<file path="config.mk">
export PLATFORM = ihp-sg13g2
export DESIGN_NAME = memory_copy_dma
export DESIGN_NICKNAME = d
export VERILOG_FILES = /design/src/rtl/memory_copy_dma.sv
export SDC_FILE = /design/constraint.sdc
export NUM_CORES = 1
export LEC_CHECK = 0
export ABC_AREA = 1
export BUFFER_PORTS_ARGS = -buffer_cell sg13g2_buf_2
export CAP_MARGIN = 20
export CORE_MARGIN = 30
export CORE_UTILIZATION = 45
export CTS_CLUSTER_SIZE = 7
export DETAILED_ROUTE_END_ITERATION = 8
export PLACE_DENSITY = 0.8
export SLEW_MARGIN = 40
export SYNTH_ARGS = -nofsm -noshare
export SYNTH_HDL_FRONTEND = slang
export SYNTH_SLANG_ARGS = --single-unit
</file>
<file path="constraint.sdc">
create_clock -name clk -period 2.95 [get_ports clk]
set_input_delay 0.295 -clock clk [delete_from_list [all_inputs] [get_ports clk]]
set_output_delay 0.295 -clock clk [all_outputs]
set_load 0.03 [all_outputs]
</file>
<file path="src/rtl/memory_copy_dma.sv">
// Word-by-word memory copy initiator: one read then one write per word, ascending,
// on the single-cycle strobe/response bus, with an optional per-request timeout.
module memory_copy_dma #(
    parameter int unsigned LEN_WIDTH      = 16,
    parameter int unsigned TIMEOUT_CYCLES = 0
) (
    input  logic                 clk,
    input  logic                 rst,
    input  logic                 start,
    input  logic [31:0]          src_addr,
    input  logic [31:0]          dst_addr,
    input  logic [LEN_WIDTH-1:0] len,
    output logic                 busy,
    output logic                 done,
    output logic                 error,
    output logic [LEN_WIDTH-1:0] words_done,
    output logic                 memory_read,
    output logic                 memory_write,
    output logic [31:0]          address,
    output logic [31:0]          write_data,
    input  logic [31:0]          read_data,
    input  logic                 response
);

    localparam int unsigned WaitWidth = (TIMEOUT_CYCLES > 1) ? $clog2(TIMEOUT_CYCLES) : 1;
    localparam int unsigned WaitLimit = (TIMEOUT_CYCLES > 0) ? TIMEOUT_CYCLES - 1 : 0;

    typedef enum logic [1:0] {StIdle, StRead, StWrite, StDone} state_e;

    state_e                 state_q, state_d;
    logic [31:0]            src_q, src_d;
    logic [31:0]            dst_q, dst_d;
    logic [LEN_WIDTH-1:0]   len_q, len_d;
    logic [LEN_WIDTH-1:0]   words_done_q, words_done_d;
    logic                   error_q, error_d;
    logic                   busy_q, busy_d;
    logic                   done_q, done_d;
    logic                   rd_q, rd_d;
    logic                   wr_q, wr_d;
    logic [31:0]            address_q, address_d;
    logic [31:0]            write_data_q, write_data_d;
    logic [WaitWidth-1:0]   wait_cnt_q, wait_cnt_d;

    logic                   in_request;
    logic                   timeout_hit;
    logic [LEN_WIDTH-1:0]   words_inc;
    logic                   last_word;
    logic [31:0]            src_aligned;
    logic [31:0]            dst_aligned;

    assign in_request  = (state_q == StRead) || (state_q == StWrite);
    // Abort on the edge that would make the current request wait TIMEOUT_CYCLES cycles.
    assign timeout_hit = (TIMEOUT_CYCLES != 0) && in_request && !response &&
                         (wait_cnt_q == WaitWidth'(WaitLimit));
    assign words_inc   = words_done_q + LEN_WIDTH'(1);
    assign last_word   = (words_inc == len_q);
    assign src_aligned = {src_addr[31:2], 2'b00};
    assign dst_aligned = {dst_addr[31:2], 2'b00};

    // State register
    always_ff @(posedge clk) begin
        if (rst) begin
            state_q      <= StIdle;
            src_q        <= '0;
            dst_q        <= '0;
            len_q        <= '0;
            words_done_q <= '0;
            error_q      <= 1'b0;
            busy_q       <= 1'b0;
            done_q       <= 1'b0;
            rd_q         <= 1'b0;
            wr_q         <= 1'b0;
            address_q    <= '0;
            write_data_q <= '0;
            wait_cnt_q   <= '0;
        end else begin
            state_q      <= state_d;
            src_q        <= src_d;
            dst_q        <= dst_d;
            len_q        <= len_d;
            words_done_q <= words_done_d;
            error_q      <= error_d;
            busy_q       <= busy_d;
            done_q       <= done_d;
            rd_q         <= rd_d;
            wr_q         <= wr_d;
            address_q    <= address_d;
            write_data_q <= write_data_d;
            wait_cnt_q   <= wait_cnt_d;
        end
    end

    // Next-state logic
    always_comb begin
        state_d = state_q;
        unique case (state_q)
            StIdle: begin
                if (start) begin
                    state_d = (len == '0) ? StDone : StRead;
                end
            end
            StRead: begin
                if (timeout_hit) begin
                    state_d = StDone;
                end else if (response) begin
                    state_d = StWrite;
                end
            end
            StWrite: begin
                if (timeout_hit) begin
                    state_d = StDone;
                end else if (response) begin
                    state_d = last_word ? StDone : StRead;
                end
            end
            StDone: begin
                state_d = StIdle;
            end
            default: begin
                state_d = StIdle;
            end
        endcase
    end

    // Output and datapath next values; every output leaves a flop
    always_comb begin
        src_d        = src_q;
        dst_d        = dst_q;
        len_d        = len_q;
        words_done_d = words_done_q;
        error_d      = error_q;
        address_d    = address_q;
        write_data_d = write_data_q;
        wait_cnt_d   = '0;

        rd_d   = (state_d == StRead);
        wr_d   = (state_d == StWrite);
        busy_d = rd_d || wr_d;
        done_d = (state_d == StDone);

        if (in_request && !response && !timeout_hit) begin
            wait_cnt_d = wait_cnt_q + WaitWidth'(1);
        end

        unique case (state_q)
            StIdle: begin
                if (start) begin
                    src_d        = src_aligned;
                    dst_d        = dst_aligned;
                    len_d        = len;
                    words_done_d = '0;
                    error_d      = 1'b0;
                    if (len != '0) begin
                        address_d = src_aligned;
                    end
                end
            end
            StRead: begin
                if (timeout_hit) begin
                    error_d = 1'b1;
                end else if (response) begin
                    write_data_d = read_data;
                    address_d    = dst_q;
                end
            end
            StWrite: begin
                if (timeout_hit) begin
                    error_d = 1'b1;
                end else if (response) begin
                    words_done_d = words_inc;
                    src_d        = src_q + 32'd4;
                    dst_d        = dst_q + 32'd4;
                    if (!last_word) begin
                        address_d = src_q + 32'd4;
                    end
                end
            end
            default: begin
            end
        endcase
    end

    assign busy         = busy_q;
    assign done         = done_q;
    assign error        = error_q;
    assign words_done   = words_done_q;
    assign memory_read  = rd_q;
    assign memory_write = wr_q;
    assign address      = address_q;
    assign write_data   = write_data_q;

endmodule
</file>
Word level (Yosys, flattened, before mapping) --
Cells that the tools add are included.
Operators by class: reductions and logical operators 10, equality and inequality tests 12, add/subtract/negate cells 3, multiplexer cells 21
Operator list (number):
- $mux W32 | 9
- $pmux W32 S2 | 2
- $pmux W32 S3 | 1
- $add A32 B3 Y32 const B | 2
- $mux W16 | 2
- $pmux W16 S2 | 1
- $add A16 B1 Y16 const B | 1
- $eq A16 B16 Y1 | 1
- $logic_not A16 Y1 | 1
- $reduce_bool A16 Y1 | 1
- $mux W2 | 5
- $ne A2 B2 Y1 const B | 5
- $eq A2 B2 Y1 const B | 4
- $pmux W2 S4 | 1
- $reduce_and A6 Y1 | 1
- $eq A2 B1 Y1 const B | 2
- $reduce_and A2 Y1 | 2
- $reduce_and A3 Y1 | 1
- $reduce_bool A3 Y1 | 1
- $logic_not A2 Y1 | 1
- $reduce_bool A2 Y1 | 1
- $logic_or A1 B1 Y1 | 1
Word-level totals: register bits 166, input bits 116, word-level logic and storage cells 57

Depth between registers and ports, before layout --
Gate-level depths: netlist of the first run.
depth in word-level cells 7, gate-level depth with buffers 18, gate-level depth less buffers 16

Least setup slack after synthesis of the first run --
No wires, ideal clock.
path type reg2reg, from reg dst_q[3], to reg dst_q[31], path buffers 0, setup slack 468 ps, required time 2828 ps, arrival time 2360 ps, stages on the path, launching flop included 15, setup time 122 ps, path through dfrbpq_1 nand3_1 nor3_2 nand4_1 nor3_2 nand4_1 nor3_2 nand4_1 nor3_2 nand4_1 nor3_2 nand3_1 nand2b_2 nand3_1 a21oi_2
On the way: word-level cells in the longest chain between the ends 3
RTL lines:
- start: declaration | line 32 | logic [31:0] dst_q, dst_d;
- start signal: assignment | line 79 | dst_q <= dst_d;
- $add A32 B3 Y32 | line 172 | dst_d = dst_q + 32'd4;
- $mux W32 | line 169 | end else if (response) begin
- $pmux W32 S2 | line 145 | unique case (state_q)
Every way passes these cells. The select of a mux whose other input is x is not followed. A chain may end at the register's enable or synchronous reset.

Worst setup path after layout of the first run --
from reg src_q[2], to reg src_q[30]
On the way: word-level cells in the longest chain between the ends 3
RTL lines:
- start: declaration | line 31 | logic [31:0] src_q, src_d;
- start signal: assignment | line 78 | src_q <= src_d;
- $add A32 B3 Y32 | line 171 | src_d = src_q + 32'd4;
- $mux W32 | line 169
- $pmux W32 S2 | line 145
Every way passes these cells. The select of a mux whose other input is x is not followed.

==> results of run 1 <==
[metrics by stage]
step                util [%]  cell area [sq um]  instances
floorplan                  -              16500       1169
global placement        55.2              18500       1391
detailed placement      55.2              18500       1391
CTS                     59.7              20000       1440
global route            60.1              20100       1450
finish                  60.1              20100       1450
[metal layers]
layer / global-route usage, % / part of all wire [%] / wire length, um / up-vias
Metal5: 0 / 0 / 0 / -
Metal4: 0 / 3.1 / 1170 / 0
Metal3: 13.6 / 47 / 17600 / 232
Metal2: 19.8 / 50 / 19000 / 3717
Metal1: - / - / - / 4369
[registers in the layout, indices dropped and copies added (netlist names), 2 cells and up]
name and flops:
src_q 30, write_data 32, state_q 2, address 30
dst_q 30, len_q 16, words_done 16
[synthesized netlist by cell type (all sizes together), types with 4 or more instances]
cell type	number	area, sq um
a21o	4	50.8
a21oi	176	1600
a221oi	51	740
a22oi	26	282
and2	8	72.6
buf	79	597
dfrbpq	160	7840
inv	126	686
nand2	39	283
nand2b	18	169
nand3	25	227
nand4	15	163
nor2	68	494
nor2b	8	72.6
nor3	34	352
nor4	6	65.3
o21ai	129	1170
xnor2	22	319
xor2	5	72.6
[worst register-to-register path, delay by kind of cell, from the launching register on]
| family | cells | stage delay, ns |
|---|---|---|
| and+or+nand+nor | 14 | 2.12 |
| DFF | 1 | 0.23 |
| buffers and inverters | 1 | 0.12 |
| AOI/OAI and AO/OA | 1 | 0.10 |
[what timing repair did]
item,4_1_cts,5_1_grt
gates resized for setup,0,8
endpoints found under the setup margin,0,40
setup buffers,0,10
endpoints found under the hold margin,0,0
[final cells by class]
type / count / area, sq um
Inverter: 126 / 688
Timing Repair Buffer: 311 / 2620
Tie cell: 163 / 1180
Sequential cell: 160 / 7840
Multi-Input combinational cell: 641 / 6260
Fill cell: 1789 / 13400
Clock buffer: 49 / 1500
[path summary, 6_finish.rpt]
check | start | endpoint | slack, ns | depth (start not counted)
hold / removal | read_data[5] | write_data[5] | 0.09 | 3
setup / recovery | src_q[2] | src_q[30] | 0.26 | 16
hold reg to reg | len_q[13] | len_q[13] | 0.30 | 2
setup reg to reg | src_q[2] | src_q[30] | 0.26 | 16
[where the power goes]
group	switching, uW	total, uW	internal (uW)
combinational	425	653	228
clock	720	2330	1610
sequential	86.6	3270	3180
total	1230	6240	5010
[cell families (layout without fill, tap and decap cells)]
group | after synthesis | count (layout) | share of synthesized area (%)
XOR/XNOR | 27 | 27 | 2.55
other | 2 | 163 | 0.0945
AND/OR/NAND/NOR | 228 | 228 | 12.9
buffers and inverters | 205 | 486 | 8.36
flip-flops | 160 | 160 | 51.1
AO/OA/AOI/OAI | 386 | 386 | 25.0
==> flow_summary.yaml, run 1 <==
detailed_routing:
  vias_per_cell: 5.74
  drc_errors: 0
  dr.pass1.iters: 5
  dr.first_iter.drc_count: 493
  ant_nets: 0
  routed_wl_mm: 37.8
  vias: 8318
  wl_per_cell_um: 26.1
outcome:
  violations: "fanout limit"
  status: "complete, but fails checks"
sta:
  hold_viol: 0
  fmax_mhz: 371
  fin_ws_ns: 0.255
  slew_violations: 0
  worst_slew_pin_slew_ns: 0.632
  fin_hold_ws_ns: 0.0903
  fin_tns_setup_ns: 0
  layout_min_cycle_time_ns: 2.69
  fin_crit_sh_pct: 91.3
  maxSlewHeadroom_pct: 74.8
  drv_fanout: 1
  setup_viol: 0
  fin_skew_ns: 0.00598
synthesis:
  synth-seq-cells: 160
  ys.flop_type: "dfrbpq_1"
  synth_cell_types: 30
  yosys_warnings: 1
  ys_seq_area_share_pct: 51.1
  netlist_area_sq_um: 15400
  synth.avg_cell_area_sq_um: 15.2
  synthCells: 1008
final_layout:
  final_common_cell: "buf_2"
  synthToLayoutAreaGrowth_pct: 30.9
  layout_common_cells: "196 x buf_2, 175 x a21oi_1, 160 x dfrbpq_1, 160 x tiehi, 129 x o21ai_1"
  n_antenna_cell: 0
  drive_above_1_share_pct: 18.2
  layout.nets: 1568
setup_path:
  crit_chain: "nand3_1 > nor3_2 > nand4_1 > nor3_2 > nand4_1 > buf_2 > nor3_2 > nand4_1 > nor3_2 > nand3_1 > nor2_1 > nand3_1 > nor2b_1 > nor2_1 > nand3b_1 > a21oi_1"
  worstSetupPathType: "reg2reg"
  cp_data_required_time_ns: 3.19
  worstSetupEndpointType: "flip-flop"
  path_max_fanout: 5
  cpMostUsedCell: "nor3_2"
  crit_buf_inv: 1
  critPathArrivalTime_ns: 2.94
  worstSetupStartpointType: "flip-flop"
  critPathSlowestCell: "dfrbpq_1"
  path_delay_family: "simple AND/OR/NAND/NOR gates"
  slowest_delay_ns: 0.23
place:
  place_ws_ns: 0.0781
  gp_congestion: 0.590
  dp_hpwl_mm: 30.5
  numPortBuffers: 193
cts:
  cts_tree: "built"
  cts_buffer_depth: 3
  h-tree-depth: 5
  cts_buffers: 49
  clock_sinks: 160
  clk_latency_ns: 0.37
  clk_pin_slew_worst_paths_ns: 0.03
  cts_hold_buf: 0
  root_buffer: "buf_8"
pwr:
  powerDensity_nw_per_um2: 311
  ir_drop_v: 0.00496
  p_leak_uw: 0.949
  power_uw: 6240
floorplan:
  coreArea_sq_um: 33400
  dieHeight_um: 245
  die_w_um: 245
  rows: 48
  taps: 0
  io_pins: 201
  start_util_pct: 45.9
  die-area_sq_um: 59900
worst_hold_path:
  min_path_type: "in2reg"
global_routing:
  first_global_vias: 8312
  grtUsageTotal_pct: 8.19
  overflow: 0
  grt_max_degree: 17
  antenna_found_initial: 0
  grt_pass1_wl_mm: 56.0
flow_run:
  maxCapViolCount: 0
Note: power is estimated with default switching activity, not from simulation.
==> run 2, diff against run 1 <==
Settings changed: CORE_MARGIN 30 to 18, REMOVE_ABC_BUFFERS set to 1.
==> run 2 against run 1 <==
  * The flow still finishes with violations (fanout limit)
  * Worst hold slack got worse by 0.0017 ns
  * Core utilization hardly changed
  * Setup slack worse by 0.038 ns
  * First-iteration DRC count fell by 15%
  * Register-to-register slack lost 0.04 ns
  * Highest routed layer is now Metal5
==> flow_summary.yaml, run 2 (synthesis gave the netlist of run 1 again) <==
outcome:
  status: "complete, but fails checks"
  violations: "fanout limit"
sta:
  maxSlewHeadroom_pct: 70.6
  fin_crit_sh_pct: 92.6
  drv_fanout: 1
  fin_tns_setup_ns: 0
  fmax_mhz: 366
  hold_viol: 0
  slew_violations: 0
  fin_hold_ws_ns: 0.0886
  fin_ws_ns: 0.218
  fin_skew_ns: 0.00609
  worst_slew_pin_slew_ns: 0.738
  layout_min_cycle_time_ns: 2.73
  setup_viol: 0
setup_path:
  r2r_setup_slack_ns: 0.22
  cp_data_required_time_ns: 3.19
  reg2reg_depth: 16
  critPathArrivalTime_ns: 2.97
  worstSetupEndpointType: "flip-flop"
  worstSetupStartpointType: "flip-flop"
  regToRegStartpoint: "dst_q[3]"
  path_max_fanout: 6
  worstSetupPathType: "reg2reg"
  timing.rr.end: "dst_q[28]"
worst_hold_path:
  min_path_type: "in2reg"
  hp-start: "read_data[11]"
  min_path_cells: 3
  holdPathEnd: "write_data[11]"
global_routing:
  overflow: 0
  grt_max_degree: 17
  grt_pass1_wl_mm: 54.5
  first_global_vias: 8127
  grtUsageTotal_pct: 9.65
  antenna_found_initial: 0
detailed_routing:
  wl_metal2_mm: 18.4
  drc_errors: 0
  metal4_length_mm: 1.25
  vias_per_cell: 5.68
  wl_per_cell_um: 24.8
  routed_wl_mm: 35.9
  wl_metal3_mm: 16.2
  dr.first_iter.drc_count: 421
  dr.pass1.iters: 4
  vias: 8233
  ant_nets: 0
final_layout:
  synthToLayoutAreaGrowth_pct: 30.8
  layout_common_cells: "198 x buf_2, 175 x a21oi_1, 160 x dfrbpq_1, 160 x tiehi, 129 x o21ai_1"
  layout.nets: 1568
  drive_above_1_share_pct: 18.1
  fin_util_pct: 60.0
  final_common_cell: "buf_2"
  n_antenna_cell: 0
  fin_cells: 1450
  largest_reg_flops: 32
floorplan:
  rows: 48
  coreArea_sq_um: 33400
  die-area_sq_um: 48700
  io_pins: 201
  die_w_um: 221
  taps: 0
  dieHeight_um: 221
  start_util_pct: 45.9
pwr:
  p_leak_uw: 0.951
  ir_drop_v: 0.00475
  powerDensity_nw_per_um2: 311
cts:
  h-tree-depth: 5
  cts_buffer_depth: 3
  root_buffer: "buf_8"
  clock_sinks: 160
  cts_buffers: 49
  cts_hold_buf: 0
  clk_latency_ns: 0.37
  cts_tree: "built"
  clk_pin_slew_worst_paths_ns: 0.03
place:
  place_ws_ns: 0.0591
  numPortBuffers: 193
  place_inst: 1391
  gp_congestion: 0.596
  dp_hpwl_mm: 28.8
flow_run:
  maxCapViolCount: 0
## run 2: where the power goes
group / switching, uW / internal, uW / total, uW
logic: 421 / 229 / 650
clock network: 717 / 1610 / 2320
registers: 85.6 / 3180 / 3260
total: 1220 / 5010 / 6240
## run 2: final cells by class
class                           instances  area (sq um)
Timing Repair Buffer                  311          2630
Tie cell                              163          1180
Fill cell                            1786         13400
Sequential cell                       160          7840
Multi-Input combinational cell        641          6240
Inverter                              126           686
Clock buffer                           49          1500
## run 2: worst max path at each step
stage / start / to / slack (ns) / depth (start not counted)
global placement: words_done[1] / address[7] / 0.22 / 18
CTS: words_done[1] / address[9] / 0.06 / 18
detailed placement: words_done[1] / address[8] / 0.06 / 18
global route: dst_q[3] / dst_q[28] / -0.04 / 16
finish: dst_q[3] / dst_q[28] / 0.22 / 16
floorplan: state_q[0] / busy / -1.88 / 8
## run 2: what timing repair did
action,CTS,global route
setup buffers,0,10
resized for setup,0,5
endpoints found under the setup margin,0,40
## run 2: through the flow
| step | cell area [sq um] | power (uW) |
|---|---|---|
| 6_report | 20100 | 6240 |
| 5_1_grt | 20100 | 6450 |
| 4_1_cts | 20000 | 6260 |
| 3_5_place_dp | 18500 | 3930 |
| 3_3_place_gp | 18500 | 3900 |
| 2_1_floorplan | 15900 | 3660 |
## run 2: metal layers
layer	part of all wire [%]	vias to the layer above	global-route usage (%)
Metal1	-	4359	-
Metal2	51	3642	23.8
Metal3	45	226	15.7
Metal4	3.5	6	0.0452
Metal5	0.064	-	0
## run 2: critical path, cell delays in order, from the launching register on
cell and delay (ns):
dfrbpq_1 0.21, nand3_1 0.22, nor3_2 0.14, nand4_1 0.27, nor3_2 0.14, nand4_1 0.19, nor3_2 0.14, nand4_1 0.17
buf_4 0.12, nor3_2 0.16, nand4_1 0.23, nor3_2 0.21, buf_2 0.14, nand2_1 0.05, nand2b_1 0.05, nand3_1 0.08
a21oi_1 0.08
==> run 3, diff against run 2 <==
Settings changed: ABC_AREA 1 to 0, PLACE_DENSITY 0.8 to 0.78.
==> run 3 against run 2 <==
  * The flow still finishes with violations (fanout limit)
  * Clock skew rose by 0.0052 ns
  * Global-route usage fell by 0.30 points
  * Largest power group unchanged
  * Clock power barely moved
  * Wire length rose by 17%
  * Non-clock buffer count rose by 15
  * Final area rose by 14%
  * Sequential share of layout area fell by 4.9 points
  * Cell count rose by 17%
  * Core utilization fell by 5.3 points
  * Die area rose by 20%
==> flow_summary.yaml, run 3 <==
cts:
  cts-resized-gates: 0
  cts_buffer_depth: 3
  clk_latency_ns: 0.37
  root_buffer: "buf_8"
  cts_hold_buf: 0
  clk_pin_slew_worst_paths_ns: 0.03
  h-tree-depth: 5
  cts_setup_buffers: 0
  clock_sinks: 160
  cts_tree: "built"
  cts_buffers: 49
global_routing:
  overflow: 0
  metal2_usage_pct: 24.2
  grt_pass1_wl_mm: 64.9
  grtUsageTotal_pct: 9.35
  use_metal3_pct: 14.1
  antenna_found_initial: 0
  grt_use_metal4_pct: 0.240
  first_global_vias: 9850
  grt_max_degree: 17
  grt.busiest_layer: "Metal2"
synthesis:
  synthTopCellsByCount: "160 x dfrbpq_1, 157 x nand2_1, 141 x nor2_1"
  netlist_area_sq_um: 19100
  synth_top_area_cell: "dfrbpq_1"
  yosys_warnings: 1
  synth.area.top_cells: "dfrbpq_1 41%, a21oi_1 6.2%, nand2_1 6.0%"
  ys_seq_area_share_pct: 41.1
  yosysMostFrequentCell: "dfrbpq_1"
  synthCells: 1306
  yosysTopAreaCellShare_pct: 41.1
  ys.flop_type: "dfrbpq_1"
  synth-seq-cells: 160
  synth_cell_types: 40
  synth.avg_cell_area_sq_um: 14.6
pwr:
  pwr-share-seq_pct: 49.9
  p_comb_share_pct: 14.6
  ir_drop_v: 0.0252
  power_uw: 6600
  p_leak_uw: 1.30
  switchingPower_uw: 1390
  powerDensity_nw_per_um2: 287
  p_clk_share_pct: 35.5
  sw_frac_of_total_pct: 21.1
  p_int_uw: 5200
detailed_routing:
  dr.first_iter.drc_count: 809
  drc_errors: 0
  vias: 9991
  ant_nets: 0
  vias_per_cell: 5.87
  wl_per_cell_um: 24.6
  routed_wl_mm: 41.9
  dr.pass1.iters: 7
final_layout:
  drive_above_1_share_pct: 15.1
  layout.nets: 1821
  synthToLayoutAreaGrowth_pct: 20.4
  largest_reg_flops: 32
  final_common_cell: "buf_2"
  stdcell_area_sq_um: 23000
  layout_common_cells: "194 x buf_2, 160 x dfrbpq_1, 160 x tiehi"
  n_fill_cell: 2383
  fin_cells: 1703
  n_antenna_cell: 0
  fin_util_pct: 54.7
setup_path:
  cp_data_required_time_ns: 3.20
  worstSetupEndpointType: "flip-flop"
  crit_chain: "nand4_1 > nor2_1 > mux2_1 > a221oi_1 > nand4_1 > o21ai_1 > buf_1 > buf_1 > mux2_1"
  critPathSlowestCell: "nand4_1"
  crit_buf_inv: 2
  worstSetupPathType: "reg2reg"
  worstSetupStartpointType: "flip-flop"
  path_delay_family: "simple AND/OR/NAND/NOR gates"
  path_max_fanout: 8
  critPathArrivalTime_ns: 2.65
  slowest_delay_ns: 0.34
sta:
  worst_slew_pin_slew_ns: 0.429
  maxSlewHeadroom_pct: 82.9
  slew_violations: 0
  fmax_mhz: 418
  hold_viol: 0
  layout_min_cycle_time_ns: 2.39
  rsz0062_at_grt: "false"
  setup_viol: 0
  drv_fanout: 1
  fin_crit_sh_pct: 81.1
  fin_skew_ns: 0.0112
floorplan:
  die_w_um: 242
  io_pins: 201
  rows: 54
  die-area_sq_um: 58500
  dieHeight_um: 242
  coreArea_sq_um: 41900
  start_util_pct: 45.5
  taps: 0
flow_run:
  maxCapViolCount: 0
place:
  place_inst: 1654
  gp_congestion: 0.517
  numPortBuffers: 193
  placed_cell_area_sq_um: 21400
  dp_hpwl_mm: 33.4
worst_hold_path:
  min_path_type: "in2reg"
outcome:
  status: "complete, but fails checks"
  violations: "fanout limit"
## run 3: layer usage
layer	wire [um]	part of all wire, %
Metal5	63	0.15
Metal2	22200	53
Metal3	17700	42
Metal4	1940	4.6
## run 3: worst register-to-register path: cells and delay by family (launching register included)
family                 cells  stage delay, ns
flip-flops                 1            0.25
multiplexers               2            0.42
AO/OA/AOI/OAI              2            0.35
buffers and inverters      2            0.50
AND/OR/NAND/NOR            3            0.76
## run 3: kinds of logic (layout without fill, tap and decap cells)
kind of cell,after synthesis,in the layout,share of synthesized area [%]
compound gates,318,318,16.5
xor+xnor,42,42,3.20
buf+inv,179,415,9.01
flops,160,160,41.1
mux,55,55,5.24
other cells,2,163,0.0761
simple gates,550,550,24.9
## run 3: final cells by class
| type | instances | area (sq um) | share of cell area [%] |
|---|---|---|---|
| sequential | 160 | 7840 | 34.1 |
| multi-input combinational | 965 | 9490 | 41.4 |
| clock buffer | 49 | 1500 | 6.55 |
| tie | 163 | 1180 | 5.15 |
| timing repair buffer | 326 | 2720 | 11.8 |
| inverter | 40 | 218 | 0.949 |
## run 3: worst paths after layout
path / startpoint / endpoint / slack [ns] / cells after the start
max: words_done[1] / address[19] / 0.56 / 9
min: read_data[13] / write_data[13] / 0.1 / 3
max reg2reg: words_done[1] / address[19] / 0.56 / 9
min reg2reg: write_data[14] / write_data[14] / 0.30 / 2
## run 3: stage by stage
step	setup slack (ns)	hold WS (ns)	TNS, ns
6_report	0.556	0.0960	0
3_5_place_dp	0.552	0.292	0
3_3_place_gp	0.621	0.286	0
4_1_cts	0.548	0.0587	0
2_1_floorplan	-0.988	0.272	-86.83
5_1_grt	0.386	0.0559	0
## run 3: power groups by stage
stage | clock network [uW] | logic (uW) | registers (uW)
finish | 2340 | 963 | 3290
global route | 2470 | 1060 | 3310
CTS | 2370 | 961 | 3290
detailed placement | 0 | 957 | 3320
global placement | 0 | 935 | 3310
floorplan | 0 | 577 | 3380
